==> src/rtl/cluster_scheduler.sv <==
// cluster_scheduler: fetches NUM_PE-wide instruction bundles and issues the
// longest hazard-free in-order prefix to the PE array. Lanes left unissued
// are fetched again at the head of the next bundle, so nothing is queued.
// The scheduler then waits for every issued lane to finish. The lowest lane
// that reports a redirect supplies the next PC. An all-zero word halts.
//
// Fetch handshake: im_req is raised with im_addr and both are held stable
// until im_valid is seen high while im_req is high. That cycle transfers
// im_data, and im_req drops on the following cycle. im_valid is ignored
// whenever im_req is low.
//
// Lane i of every wide bus sits at bits [32i+31:32i]. state_q is the
// observable FSM state for binding checkers.
module cluster_scheduler #(
  parameter int NUM_PE  = 4,
  parameter int PC_STEP = 1,
  parameter int CNT_W   = 32
) (
  input  logic                 clk,
  input  logic                 reset,
  input  logic                 start,
  input  logic [31:0]          start_pc,
  output logic                 im_req,
  output logic [NUM_PE*32-1:0] im_addr,
  input  logic                 im_valid,
  input  logic [NUM_PE*32-1:0] im_data,
  output logic [NUM_PE-1:0]    pe_issue_valid,
  output logic [NUM_PE*32-1:0] pe_pc,
  output logic [NUM_PE*32-1:0] pe_inst,
  input  logic [NUM_PE-1:0]    pe_done,
  input  logic [NUM_PE-1:0]    pe_redirect,
  input  logic [NUM_PE*32-1:0] pe_target,
  output logic                 busy,
  output logic                 halted,
  output logic [CNT_W-1:0]     issued_total
);

  localparam int KW = $clog2(NUM_PE + 1);
  localparam int LW = (NUM_PE > 1) ? $clog2(NUM_PE) : 1;

  typedef enum logic [2:0] {
    S_IDLE,
    S_FETCH,
    S_ISSUE,
    S_WAIT,
    S_HALTED
  } state_t;

  state_t                state_q, state_d;
  logic [31:0]           pc_q, pc_d;
  logic [31:0]           pc_next_q, pc_next_d;
  logic [NUM_PE*32-1:0]  bundle_q, bundle_d;
  logic [NUM_PE-1:0]     issued_mask_q, issued_mask_d;
  logic [NUM_PE-1:0]     done_mask_q, done_mask_d;
  logic                  redir_valid_q, redir_valid_d;
  logic [LW-1:0]         redir_lane_q, redir_lane_d;
  logic [31:0]           redir_target_q, redir_target_d;

  logic                  im_req_d;
  logic [NUM_PE*32-1:0]  im_addr_d;
  logic [NUM_PE-1:0]     pe_issue_valid_d;
  logic [NUM_PE*32-1:0]  pe_pc_d;
  logic [NUM_PE*32-1:0]  pe_inst_d;
  logic                  busy_d;
  logic                  halted_d;
  logic [CNT_W-1:0]      issued_total_d;

  // Per-lane decode of the latched bundle
  logic [4:0]            rd   [NUM_PE];
  logic [4:0]            rs1  [NUM_PE];
  logic [4:0]            rs2  [NUM_PE];
  logic [NUM_PE-1:0]     wr, u1, u2, cf, cf_prev;
  logic [NUM_PE-1:0]     stop_lane;
  logic [NUM_PE-1:0]     issue_mask;
  logic [KW-1:0]         k;
  logic                  k_found;

  // Completion and redirect tracking
  logic [NUM_PE-1:0]     done_now, redir_now;
  logic                  cand_valid, take_cand, eff_valid, all_done;
  logic [LW-1:0]         cand_lane;
  logic [31:0]           cand_target, eff_target, new_pc;

  function automatic logic op_writes_rd(input logic [6:0] op);
    return op inside {7'b0110011, 7'b0010011, 7'b0000011, 7'b0110111,
                      7'b0010111, 7'b1101111, 7'b1100111};
  endfunction

  function automatic logic op_uses_rs1(input logic [6:0] op);
    return op inside {7'b0110011, 7'b0010011, 7'b0000011, 7'b0100011,
                      7'b1100011, 7'b1100111};
  endfunction

  function automatic logic op_uses_rs2(input logic [6:0] op);
    return op inside {7'b0110011, 7'b0100011, 7'b1100011};
  endfunction

  function automatic logic op_is_cf(input logic [6:0] op);
    return op inside {7'b1100011, 7'b1101111, 7'b1100111};
  endfunction

  // PCs of every lane for a bundle starting at base (wraps modulo 2^32)
  function automatic logic [NUM_PE*32-1:0] lane_addrs(input logic [31:0] base);
    logic [NUM_PE*32-1:0] r;
    r = '0;
    for (int i = 0; i < NUM_PE; i++) begin
      r[i*32 +: 32] = base + 32'(i) * 32'(PC_STEP);
    end
    return r;
  endfunction

  // Decode register fields and opcode classes for each lane
  always_comb begin
    for (int i = 0; i < NUM_PE; i++) begin
      rd[i]  = bundle_q[i*32 + 7  +: 5];
      rs1[i] = bundle_q[i*32 + 15 +: 5];
      rs2[i] = bundle_q[i*32 + 20 +: 5];
      wr[i]  = op_writes_rd(bundle_q[i*32 +: 7]);
      u1[i]  = op_uses_rs1(bundle_q[i*32 +: 7]);
      u2[i]  = op_uses_rs2(bundle_q[i*32 +: 7]);
      cf[i]  = op_is_cf(bundle_q[i*32 +: 7]);
    end
  end

  // A lane after a control-flow lane may not issue in the same bundle
  assign cf_prev = cf << 1;

  // Flag each lane that must not issue: zero word, RAW/WAW on an earlier
  // lane's rd (x0 excluded), or sitting behind a control-flow instruction
  always_comb begin
    stop_lane = '0;
    for (int j = 0; j < NUM_PE; j++) begin
      if (bundle_q[j*32 +: 32] == 32'h0) stop_lane[j] = 1'b1;
      if (cf_prev[j]) stop_lane[j] = 1'b1;
      for (int i = 0; i < NUM_PE; i++) begin
        if (i < j && wr[i] && rd[i] != 5'd0 &&
            ((u1[j] && rs1[j] == rd[i]) ||
             (u2[j] && rs2[j] == rd[i]) ||
             (wr[j] && rd[j] == rd[i]))) begin
          stop_lane[j] = 1'b1;
        end
      end
    end
  end

  // Issue count: index of the first stopped lane, or NUM_PE if none
  always_comb begin
    k       = KW'(NUM_PE);
    k_found = 1'b0;
    for (int j = 0; j < NUM_PE; j++) begin
      if (stop_lane[j] && !k_found) begin
        k       = KW'(j);
        k_found = 1'b1;
      end
    end
  end

  // Thermometer mask of the lanes below k
  always_comb begin
    issue_mask = '0;
    for (int i = 0; i < NUM_PE; i++) begin
      issue_mask[i] = (KW'(i) < k);
    end
  end

  assign done_now  = pe_done & issued_mask_q;
  assign redir_now = done_now & pe_redirect;

  // Lowest lane reporting a redirect in this cycle
  always_comb begin
    cand_valid  = 1'b0;
    cand_lane   = '0;
    cand_target = '0;
    for (int i = NUM_PE - 1; i >= 0; i--) begin
      if (redir_now[i]) begin
        cand_valid  = 1'b1;
        cand_lane   = LW'(i);
        cand_target = pe_target[i*32 +: 32];
      end
    end
  end

  // A lower lane overrides a previously captured higher-lane redirect
  assign take_cand  = cand_valid && (!redir_valid_q || cand_lane < redir_lane_q);
  assign eff_valid  = take_cand || redir_valid_q;
  assign eff_target = take_cand ? cand_target : redir_target_q;
  assign all_done   = ((done_mask_q | done_now) == issued_mask_q);
  assign new_pc     = eff_valid ? eff_target : pc_next_q;

  // Next-state and registered-output logic
  always_comb begin
    state_d          = state_q;
    pc_d             = pc_q;
    pc_next_d        = pc_next_q;
    bundle_d         = bundle_q;
    issued_mask_d    = issued_mask_q;
    done_mask_d      = done_mask_q;
    redir_valid_d    = redir_valid_q;
    redir_lane_d     = redir_lane_q;
    redir_target_d   = redir_target_q;
    im_req_d         = im_req;
    im_addr_d        = im_addr;
    pe_issue_valid_d = '0;
    pe_pc_d          = '0;
    pe_inst_d        = '0;
    issued_total_d   = issued_total;

    case (state_q)
      S_IDLE, S_HALTED: begin
        if (start) begin
          pc_d      = start_pc;
          im_req_d  = 1'b1;
          im_addr_d = lane_addrs(start_pc);
          state_d   = S_FETCH;
        end
      end
      S_FETCH: begin
        im_req_d = 1'b1;
        if (im_req && im_valid) begin
          bundle_d = im_data;
          im_req_d = 1'b0;
          state_d  = S_ISSUE;
        end
      end
      S_ISSUE: begin
        if (k == '0) begin
          state_d = S_HALTED;
        end else begin
          for (int i = 0; i < NUM_PE; i++) begin
            if (issue_mask[i]) begin
              pe_issue_valid_d[i]   = 1'b1;
              pe_pc_d[i*32 +: 32]   = pc_q + 32'(i) * 32'(PC_STEP);
              pe_inst_d[i*32 +: 32] = bundle_q[i*32 +: 32];
            end
          end
          issued_mask_d  = issue_mask;
          pc_next_d      = pc_q + 32'(k) * 32'(PC_STEP);
          issued_total_d = issued_total + CNT_W'(k);
          state_d        = S_WAIT;
        end
      end
      S_WAIT: begin
        done_mask_d = done_mask_q | done_now;
        if (take_cand) begin
          redir_valid_d  = 1'b1;
          redir_lane_d   = cand_lane;
          redir_target_d = cand_target;
        end
        if (all_done) begin
          pc_d           = new_pc;
          issued_mask_d  = '0;
          done_mask_d    = '0;
          redir_valid_d  = 1'b0;
          redir_lane_d   = '0;
          redir_target_d = '0;
          im_req_d       = 1'b1;
          im_addr_d      = lane_addrs(new_pc);
          state_d        = S_FETCH;
        end
      end
      default: state_d = S_IDLE;
    endcase

    busy_d   = (state_d == S_FETCH) || (state_d == S_ISSUE) || (state_d == S_WAIT);
    halted_d = (state_d == S_HALTED);
  end

  // State and output registers; reset abandons any bundle in flight
  always_ff @(posedge clk or negedge reset) begin
    if (!reset) begin
      state_q        <= S_IDLE;
      pc_q           <= '0;
      pc_next_q      <= '0;
      bundle_q       <= '0;
      issued_mask_q  <= '0;
      done_mask_q    <= '0;
      redir_valid_q  <= 1'b0;
      redir_lane_q   <= '0;
      redir_target_q <= '0;
      im_req         <= 1'b0;
      im_addr        <= '0;
      pe_issue_valid <= '0;
      pe_pc          <= '0;
      pe_inst        <= '0;
      busy           <= 1'b0;
      halted         <= 1'b0;
      issued_total   <= '0;
    end else begin
      state_q        <= state_d;
      pc_q           <= pc_d;
      pc_next_q      <= pc_next_d;
      bundle_q       <= bundle_d;
      issued_mask_q  <= issued_mask_d;
      done_mask_q    <= done_mask_d;
      redir_valid_q  <= redir_valid_d;
      redir_lane_q   <= redir_lane_d;
      redir_target_q <= redir_target_d;
      im_req         <= im_req_d;
      im_addr        <= im_addr_d;
      pe_issue_valid <= pe_issue_valid_d;
      pe_pc          <= pe_pc_d;
      pe_inst        <= pe_inst_d;
      busy           <= busy_d;
      halted         <= halted_d;
      issued_total   <= issued_total_d;
    end
  end

endmodule
==> config.mk <==
export PLATFORM = ihp-sg13g2
export DESIGN_NAME = cluster_scheduler
export DESIGN_NICKNAME = d
export VERILOG_FILES = /design/src/rtl/cluster_scheduler.sv
export SDC_FILE = /design/constraint.sdc
export NUM_CORES = 1
export LEC_CHECK = 0
export ABC_CLOCK_PERIOD_IN_PS = 5700
export BUFFER_PORTS_ARGS = -buffer_cell sg13g2_buf_2
export CAP_MARGIN = 10
export CORE_MARGIN = 22
export CORE_UTILIZATION = 45
export DETAILED_ROUTE_END_ITERATION = 6
export GPL_ROUTABILITY_DRIVEN = 0
export GPL_TIMING_DRIVEN = 0
export PLACE_DENSITY = 0.69
export RECOVER_POWER = 25
export SETUP_SLACK_MARGIN = 0.4
export SLEW_MARGIN = 40
export SYNTH_ARGS = -nofsm -noshare
export SYNTH_HDL_FRONTEND = slang
export SYNTH_SLANG_ARGS = --single-unit
==> constraint.sdc <==
create_clock -name clk -period 5.7 [get_ports clk]
set_clock_uncertainty 0.2 [all_clocks]
set_input_delay 1.425 -clock clk [delete_from_list [all_inputs] [get_ports clk]]
set_output_delay 1.425 -clock clk [all_outputs]
set_load 0.1 [all_outputs]
==> Word level (Yosys, flattened, before mapping) <==
Index checks and enable logic that the tools add are counted.
{ "op_classes": {"bitwise": 4, "n_eq_ne": 65, "add_sub_neg": 11, "order_cmp": 5, "n_reduce_logical": 85, "mux": 76} }
{ "ops": {"columns": ["op", "n"], "rows": [
  ["two-way mux 128 bit", 6],
  ["two-way mux 32 bit", 17],
  ["one-hot mux 128 bit (2 select lines)", 1],
  ["adder 32 x 2 -> 32 bit (second input constant)", 6],
  ["logical NOT 32 bit", 4],
  ["adder 32 x 1 -> 32 bit (second input constant)", 3],
  ["== test 5 bit", 18],
  ["== test 7 bit (second input constant)", 12],
  ["== test 7 x 6 -> 1 bit (second input constant)", 11],
  ["adder 32 x 3 -> 32 bit", 2],
  ["one-hot mux 32 bit (2 select lines)", 1],
  ["== test 7 x 5 -> 1 bit (second input constant)", 8],
  ["logical AND 1 bit", 32],
  ["two-way mux 1 bit", 29],
  ["== test 7 x 2 -> 1 bit (second input constant)", 4],
  ["nonzero test 7 bit", 4],
  ["two-way mux 3 bit", 8],
  ["nonzero test 3 bit", 7],
  ["two-way mux 4 bit", 5],
  ["nonzero test 6 bit", 3],
  ["logical OR 1 bit", 16],
  ["nonzero test 5 bit", 3],
  ["== test 3 x 2 -> 1 bit (second input constant)", 4],
  ["two-way mux 2 bit", 6],
  ["19 further kinds", 36]
]} }
{ "totals": {"ff_bits": 661, "input_bits": 300, "wordCells": 263} }

==> Longest topological paths before layout <==
Gate-level depths: netlist of the first run.
{ "depth": {"depth_word": 21, "mapped_depth": 19} }

==> Worst setup path before layout of the first run <==
No wires, ideal clock.
{ "synth_path": {"kind": "input -> register", "from": "input port pe_done[0]", "to": "register im_addr[122]", "t_arrival_ns": 3.375, "n_path_buf": 8, "cell_stages": 18, "slack_ns": 1.999, "required_time_ns": 5.374, "path_cell_list": "buf_8 and3_2 buf_8 or4_1 buf_8 o21ai_1 buf_4 buf_16 a21oi_1 a22oi_1 buf_1 nand4_1 buf_1 or4_1 buf_2 nor4_1 xnor2_1 o21ai_1"} }
{ "synth_between": {"elab_chain_len": 11, "elab_cells_between_ends": 18, "classes_between": "add/sub: 1; order compare: 1; eq/ne: 2; mux: 7; bitwise: 3; reduce/logical: 4"} }
{ "synth_lines": {"columns": ["element", "line_no", "source"], "rows": [
  ["from (decl)", "30", "input logic [NUM_PE-1:0] pe_done,"],
  ["bitwise AND 4 bit *", "166", "assign done_now = pe_done & issued_mask_q;"],
  ["bitwise AND 4 bit", "167", "assign redir_now = done_now & pe_redirect;"],
  ["two-way mux 2 bit", "175", "if (redir_now[i]) begin"],
  ["< comparator 2 bit", "184", "assign take_cand = cand_valid && (!redir_valid_q || cand_lane < redir_lane_q);"],
  ["logical OR 1 bit", "184", null],
  ["logical AND 1 bit", "184", null],
  ["two-way mux 32 bit or logical OR 1 bit (tied branches)", "186, 185", null],
  ["two-way mux 32 bit", "188", "assign new_pc = eff_valid ? eff_target : pc_next_q;"],
  ["adder 32 x 2 -> 32 bit", "107", "r[i*32 +: 32] = base + 32'(i) * 32'(PC_STEP);"],
  ["two-way mux 128 bit", "249", "if (all_done) begin"],
  ["one-hot mux 128 bit (2 select lines)", "208", "case (state_q)"],
  ["to (signal assigned)", "299", "im_addr <= im_addr_d;"],
  ["to (decl)", "24", "output logic [NUM_PE*32-1:0] im_addr,"]
]} }
Mark *: on every way between the ends. The rest lies on a longest branch, timed or not. The select of a mux whose other input is x is not followed.
A chain may end at the register's enable or synchronous reset.

==> Final worst setup path of the first run <==
{ "layout_path": {"from": "input port pe_redirect[0]", "to": "register im_addr[122]"} }
{ "layout_between": {"elab_chain_len": 10, "elab_cells_between_ends": 13, "classes_between": "add/sub: 1; order compare: 1; mux: 7; bitwise: 1; reduce/logical: 3"} }
{ "layout_lines": {"columns": ["element", "line_no", "source"], "rows": [
  ["from (decl)", "31", "input logic [NUM_PE-1:0] pe_redirect,"],
  ["bitwise AND 4 bit *", "167", null],
  ["two-way mux 2 bit", "175", null],
  ["< comparator 2 bit", "184", null],
  ["logical OR 1 bit", "184", null],
  ["logical AND 1 bit", "184", null],
  ["two-way mux 32 bit or logical OR 1 bit (tied branches)", "186, 185", null],
  ["two-way mux 32 bit *", "188", null],
  ["adder 32 x 2 -> 32 bit *", "107", null],
  ["two-way mux 128 bit *", "249", null],
  ["one-hot mux 128 bit (2 select lines) *", "208", null]
]} }
Marks and branches as above.

==> results.sh, run 1 <==
export IMPL_outcome="complete, but fails checks"
export IMPL_violations="max-fanout violations"
export IMPL_reg2reg_slack_ps=1820
export IMPL_vias_per_cell=6.58
export IMPL_ant_nets=0
export IMPL_cap_violations=0
export IMPL_cp_arrival_ps=4680
export IMPL_final_layout_size_suffix_gt1_share_pct=20.4
export IMPL_cts_setup_buffers=0
export IMPL_maxSlewViolCount=0
export IMPL_worst_path_buf_inv=11
export IMPL_clock_latency_ps=370
export IMPL_worstPathRequired_ps=5700
export IMPL_relSlewSlack_pct=78.7
export IMPL_synth_avg_cell_area_sq_um=17.9
export IMPL_start_util_pct=45.2
export IMPL_r2r_end="im_addr[6]"
export IMPL_grt_total_usage_pct=14.4
export IMPL_hp_class="register to register"
export IMPL_taps=0
export IMPL_rows=93
export IMPL_min_period_ps=4680
export IMPL_die_area_sq_mm=0.157
export IMPL_synthToLayoutAreaGrowth_pct=23.0
export IMPL_crit_family="buffers and inverters"
export IMPL_path_class="input pin to register"
export IMPL_min_to="issued_total[31]"
export IMPL_die_w_microns=396
export IMPL_antenna_found_initial=0
export IMPL_synth_cell_area_sq_mm=0.0559
export IMPL_hold_buffers=0
export IMPL_crit_path_cell_trace="buf_2 -> and3_2 -> buf_8 -> buf_1 -> or4_1 -> buf_8 -> buf_1 -> o21ai_1 -> buf_4 -> buf_2 -> buf_1 -> a21oi_1 -> a22oi_1 -> buf_4 -> buf_1 -> nand4_1 -> or4_1 -> buf_2 -> nor4_1 -> xnor2_1 -> o21ai_1"
export IMPL_ir_worst_vdd_mv=3.84
export IMPL_hp_start="issued_total[31]"
export IMPL_yosysTopAreaCellShare_pct=54.9
export IMPL_reg2reg_from="state_q[1]"
export IMPL_post_dp_cell_area_sq_mm=0.0644
export IMPL_crit_path_max_fanout=8
export IMPL_io_buffers=719
export IMPL_avgRoutedWirePerCell_microns=42.7
export IMPL_cts_resized=0
export IMPL_finalHoldViolCount=0
export IMPL_clk_pin_slew_ps=20
export IMPL_synthTopCellsByCount="dfrbpq_1 (626), nor2_1 (300), buf_1 (268)"
export IMPL_rr_worst_depth=19
export IMPL_slowest_stage="nor4_1"
export IMPL_place_inst=4120
export IMPL_power_density_mw_per_mm2=151
export IMPL_crit_top_cell="buf_1"
export IMPL_worst_pin_slew_ps=533
export IMPL_ys_ff_latch=626
export IMPL_layout_cells_non_filler=4218
export IMPL_power_leakage_nw=3880
export IMPL_drv_fanout=1
export IMPL_first_pass_iters=5
export IMPL_synth_main_ff_cell="dfrbpq_1"
export IMPL_fmax_ghz=0.214
export IMPL_clock_sinks=626
export IMPL_finalSetupViolations=0
export IMPL_cts_max_level=4
export IMPL_synth_nets=3426
export IMPL_critPathMaxStageDelay_ps=310
export IMPL_min_period_over_period_pct=82.1
export IMPL_drtIter0Drc=2134
export IMPL_core_area_sq_mm=0.124
export IMPL_stdcell_area_sq_mm=0.0687
export IMPL_diodes=0
export IMPL_grt_pass1_vias=27700
export IMPL_start_kind="input pin"
export IMPL_drc=0
export IMPL_cts_tree="done"
export IMPL_nets=4518
export IMPL_rsz0062_at_grt="false"
export IMPL_seq_area_frac_synth_pct=54.9
export IMPL_whs_path_depth=1
export IMPL_gr_total_overflow=0
export IMPL_root_buffer="buf_16"
export IMPL_yosysWarnings=1
export IMPL_synth_distinct_cells=36
export IMPL_synth_area_leaders="dfrbpq_1 (55%), mux2_1 (4.9%), xnor2_1 (4.4%)"
export IMPL_yosysMostFrequentCell="dfrbpq_1"
export IMPL_die_h_microns=396
export IMPL_final_util_pct=55.5
export IMPL_dp_hpwl_microns=148000
export IMPL_clockBufferDepth=3
export IMPL_cp_end_kind="register"
export IMPL_synthCells=3126
export IMPL_io_pin_count=723
export IMPL_grt_pass1_wl_microns=249000
export IMPL_drt_total_wl_microns=180000
export IMPL_synth_top_area_cell="dfrbpq_1"
export IMPL_vias=27800
export IMPL_grt_start_max_net_pins=17
export IMPL_cts_inserted_buffers=96
==> cell families after synthesis <==
logic type | Yosys count | synth area share [%]
buffers and inverters | 471 | 6.52
AND/OR/NAND/NOR | 1154 | 18.1
multiplexers | 152 | 4.94
AO/OA/AOI/OAI | 427 | 7.84
XOR/XNOR | 296 | 7.69
flip-flops | 626 | 54.9
==> flip-flops by register name, summed over array words and instances, names as in the netlist, 4 cells and up <==
name,cells
bundle_q,128
redir_target_q,32
pe_pc,128
issued_total,32
im_addr,126
pe_inst,128
done_mask_q,4
pe_issue_valid,4
pc_next_q,32
issued_mask_q,4
==> report_power, final <==
group	switching, mW	internal [mW]
Combinational	0.388	0.169
Clock	1.35	2.50
Sequential	0.0203	5.98
==> routing by layer <==
metal / vias to the layer above / share of wire [%] / routed length, microns / GRT usage [%]
Metal5: - / 0.70 / 1260 / 0.218
Metal4: 63 / 5.1 / 9160 / 0.764
Metal3: 1081 / 48 / 86300 / 25.0
Metal2: 13500 / 46 / 83300 / 32.5
Metal1: 13100 / - / - / -
==> how the worst max path moves through the flow <==
stage              startpoint            to  slack [ps]  cells past startpoint
5_1_grt        pe_redirect[0]  im_addr[114]         930                     20
2_1_floorplan      pe_done[0]  im_addr[122]        2000                     18
3_5_place_dp   pe_redirect[0]  im_addr[122]         840                     21
3_3_place_gp            reset    pe_pc[123]       -3990                      1
6_report       pe_redirect[0]  im_addr[122]        1020                     21
4_1_cts        pe_redirect[0]  im_addr[122]        1240                     21
==> area by class of cell <==
| class | count | area, sq um |
|---|---|---|
| Clock buffer | 98 | 4450 |
| Inverter | 106 | 582 |
| Buffer | 365 | 3050 |
| Fill cell | 6647 | 55000 |
| Sequential cell | 626 | 30700 |
| Timing Repair Buffer | 994 | 8400 |
| Multi-Input combinational cell | 2029 | 21600 |
==> cell usage in the layout (no fill, tap or decap), types with 9 or more instances in the layout <==
cell,netlist,final
a21o_1,24,24
nand3b_1,25,25
and4_1,9,9
nor2_1,300,300
nand4_1,47,47
nor4_1,51,51
nand2b_1,35,35
inv_1,103,103
o21ai_1,172,172
buf_4,20,20
a221oi_1,55,55
and3_1,9,9
xnor2_1,170,170
buf_16,1,99
nand3_1,108,108
nor2b_1,18,18
dfrbpq_1,626,626
a21oi_1,110,110
nand2_1,243,243
or4_1,31,31
or2_1,20,20
a22oi_1,65,65
mux2_1,152,152
nor3_1,65,65
xor2_1,126,126
buf_2,70,719
buf_1,268,613
and2_1,173,173
==> metrics by stage <==
stage	TNS, ps	power [mW]	hold WS (ps)	setup slack (ps)
global route	0	10.6	80.3	932
finish	0	10.4	75.4	1020
global placement	-2204230	6.70	67.0	-3990
CTS	0	10.4	59.9	1240
detailed placement	0	6.60	68.7	842
floorplan	0	6.32	61.3	2000
Note: power is estimated with default switching activity, not from simulation.
==> inputs of run 2 (changes only) <==
--- a/config.mk
+++ b/config.mk
@@ -5,7 +5,8 @@
 export SDC_FILE = /design/constraint.sdc
 export NUM_CORES = 1
 export LEC_CHECK = 0
-export ABC_CLOCK_PERIOD_IN_PS = 5700
+export ABC_AREA = 1
+export ABC_CLOCK_PERIOD_IN_PS = 4900
 export BUFFER_PORTS_ARGS = -buffer_cell sg13g2_buf_2
 export CAP_MARGIN = 10
 export CORE_MARGIN = 22
==> constraint.sdc (replaced) <==
create_clock -name clk -period 4.9 [get_ports clk]
set_clock_uncertainty 0.2 [all_clocks]
set_input_delay 1.225 -clock clk [delete_from_list [all_inputs] [get_ports clk]]
set_output_delay 1.225 -clock clk [all_outputs]
set_load 0.1 [all_outputs]
==> run 2 against run 1 <==
Net effect:
- the flow still finishes with violations (max-fanout violations)
- clock power grew 16%
- setup slack lost 500 ps
- largest power group is now combinational logic
- global-route usage is essentially flat
- critical path depth grew 14
- first-iteration DRC count shrank 16%
- register-to-register slack lost 1100 ps
==> results.sh, run 2 <==
export IMPL_ant_nets=0
export IMPL_io_buffers=722
export IMPL_synth_top_area_cell="dfrbpq_1"
export IMPL_core_area_sq_mm=0.122
export IMPL_rsz0062_at_grt="true"
export IMPL_nets=4763
export IMPL_reg2reg_from="halted"
export IMPL_finalSetupViolations=0
export IMPL_hp_class="register to register"
export IMPL_power_leakage_nw=3790
export IMPL_worst_pin_slew_ps=567
export IMPL_fmax_ghz=0.228
export IMPL_dp_hpwl_microns=148000
export IMPL_die_h_microns=394
export IMPL_maxSlewViolCount=0
export IMPL_start_util_pct=45.4
export IMPL_grt_pass1_vias=28200
export IMPL_start_kind="input pin"
export IMPL_min_to="pe_inst[27]"
export IMPL_whs_path_depth=1
export IMPL_yosysWarnings=1
export IMPL_rr_worst_depth=25
export IMPL_synth_avg_cell_area_sq_um=16.4
export IMPL_cts_max_level=4
export IMPL_synthCells=3371
export IMPL_yosysTopAreaCellShare_pct=55.5
export IMPL_crit_path_max_fanout=8
export IMPL_taps=0
export IMPL_drc=0
export IMPL_cp_arrival_ps=4390
export IMPL_synth_area_leaders="dfrbpq_1 (55%), nor2_1 (7.7%), a21oi_1 (5.8%)"
export IMPL_synthTopCellsByCount="dfrbpq_1 (626), nor2_1 (588), a21oi_1 (355)"
export IMPL_grt_start_max_net_pins=17
export IMPL_first_pass_iters=5
export IMPL_yosysMostFrequentCell="dfrbpq_1"
export IMPL_violations="max-fanout violations"
export IMPL_power_density_mw_per_mm2=398
export IMPL_clock_latency_ps=360
export IMPL_synthToLayoutAreaGrowth_pct=23.2
export IMPL_gr_total_overflow=0
export IMPL_synth_nets=3671
export IMPL_worstPathRequired_ps=4900
export IMPL_r2r_end="im_addr[31]"
export IMPL_root_buffer="buf_16"
export IMPL_stdcell_area_sq_mm=0.0681
export IMPL_synth_main_ff_cell="dfrbpq_1"
export IMPL_final_cell_mix="buf_1 (643), dfrbpq_1 (626), nor2_1 (579)"
export IMPL_relSlewSlack_pct=77.4
export IMPL_vias=28000
export IMPL_synth_cell_area_sq_mm=0.0553
export IMPL_vias_per_cell=6.28
export IMPL_cp_end_kind="register"
export IMPL_ir_worst_vdd_mv=6.56
export IMPL_final_common_cell="buf_1"
export IMPL_clockBufferDepth=3
export IMPL_cap_violations=0
export IMPL_io_pin_count=723
export IMPL_reg2reg_slack_ps=700
export IMPL_path_class="input pin to register"
export IMPL_grt_pass1_wl_microns=243000
export IMPL_diodes=0
export IMPL_drtIter0Drc=1803
export IMPL_synth_distinct_cells=36
export IMPL_clock_sinks=626
export IMPL_die_area_sq_mm=0.156
export IMPL_min_period_over_period_pct=89.5
export IMPL_antenna_found_initial=0
export IMPL_final_util_pct=55.9
export IMPL_die_w_microns=394
export IMPL_drv_fanout=1
export IMPL_grt_total_usage_pct=14.4
export IMPL_critPathMaxStageDelay_ps=220
export IMPL_top_regs="bundle_q x128, pe_inst x128, pe_pc x128"
export IMPL_crit_top_cell="buf_4"
export IMPL_hold_buffers=0
export IMPL_ys_ff_latch=626
export IMPL_slowest_stage="nor3_1"
export IMPL_avgRoutedWirePerCell_microns=39.7
export IMPL_rows=92
export IMPL_finalHoldViolCount=0
export IMPL_cts_tree="done"
export IMPL_min_period_ps=4380
export IMPL_clk_pin_slew_ps=20
export IMPL_seq_area_frac_synth_pct=55.5
export IMPL_final_layout_size_suffix_gt1_share_pct=19.1
export IMPL_outcome="complete, but fails checks"
export IMPL_post_dp_cell_area_sq_mm=0.0637
export IMPL_drt_total_wl_microns=177000
export IMPL_cts_inserted_buffers=96
export IMPL_hp_start="bundle_q[27]"
## run 2: layout make-up
cell class	instances	area (sq um)
plain buffers	245	2600
clock buffers	98	4450
fillers	6703	53800
inverters	366	2110
multi-input cells	2134	20100
flip-flops and latches	626	30700
repair buffers	994	8180
## run 2: through the flow
| stage | setup WS [ps] | total power [mW] | hold WS, ps | cells | TNS (ps) |
|---|---|---|---|---|---|
| floorplan | 1220 | 18.8 | 63.8 | 3371 | 0 |
| global placement | -4550 | 22.4 | 71.6 | 4093 | -2577370 |
| detailed placement | -850 | 22.7 | 73.1 | 4350 | -23390 |
| CTS | 381 | 27.1 | 73.6 | 4452 | 0 |
| global route | 365 | 28.1 | 40.1 | 4463 | 0 |
| finish | 517 | 27.1 | 80.0 | 4463 | 0 |
## run 2: worst max-delay path, delay by kind of cell
family	cells	cell delay (ps)
and+or+nand+nor	12	1090
AOI/OAI and AO/OA	4	350
xor gates and xnor gates	1	120
buffers and inverters	18	1580
## run 2: cells by family after synthesis
logic type      count (synthesis)  share of synthesized area, %
buf+inv                       611                          8.51
mux                            33                          1.08
flops                         626                          55.5
simple gates                 1317                          19.5
xor+xnor                      207                          5.44
compound gates                577                          10.0
## run 2: how the worst max path moves through the flow
| stage | from | end | slack [ps] | depth (start not counted) |
|---|---|---|---|---|
| final | pe_done[0] | im_addr[61] | 520 | 35 |
| after global routing | pe_done[1] | im_addr[63] | 360 | 36 |
| after CTS | pe_done[1] | im_addr[58] | 380 | 36 |
| after detailed placement | pe_done[1] | im_addr[58] | -850 | 35 |
| after global placement | reset | pe_pc[54] | -4550 | 1 |
| after floorplan | pe_done[2] | im_addr[58] | 1220 | 25 |
## run 2: routing by layer
layer | global-route usage (%) | routed length, microns | share of wire (%)
Metal4 | 0.918 | 9910 | 5.6
Metal2 | 32.6 | 81800 | 46
Metal3 | 24.9 | 85100 | 48
Metal5 | 0 | 351 | 0.20
## run 2: timing repair
action                     CTS  global route
pin swaps                    2            10
cloned                       0             0
setup buffers                4            11
gates resized for setup     31            40
hold endpoints to repair     0             0
setup endpoints to repair   75           100
## run 2: report_power, final
group | internal, mW | switching [mW] | total [mW]
clock network | 2.90 | 1.57 | 4.48
registers | 9.83 | 0.632 | 10.5
logic | 2.80 | 9.34 | 12.1
total | 15.5 | 11.5 | 27.1
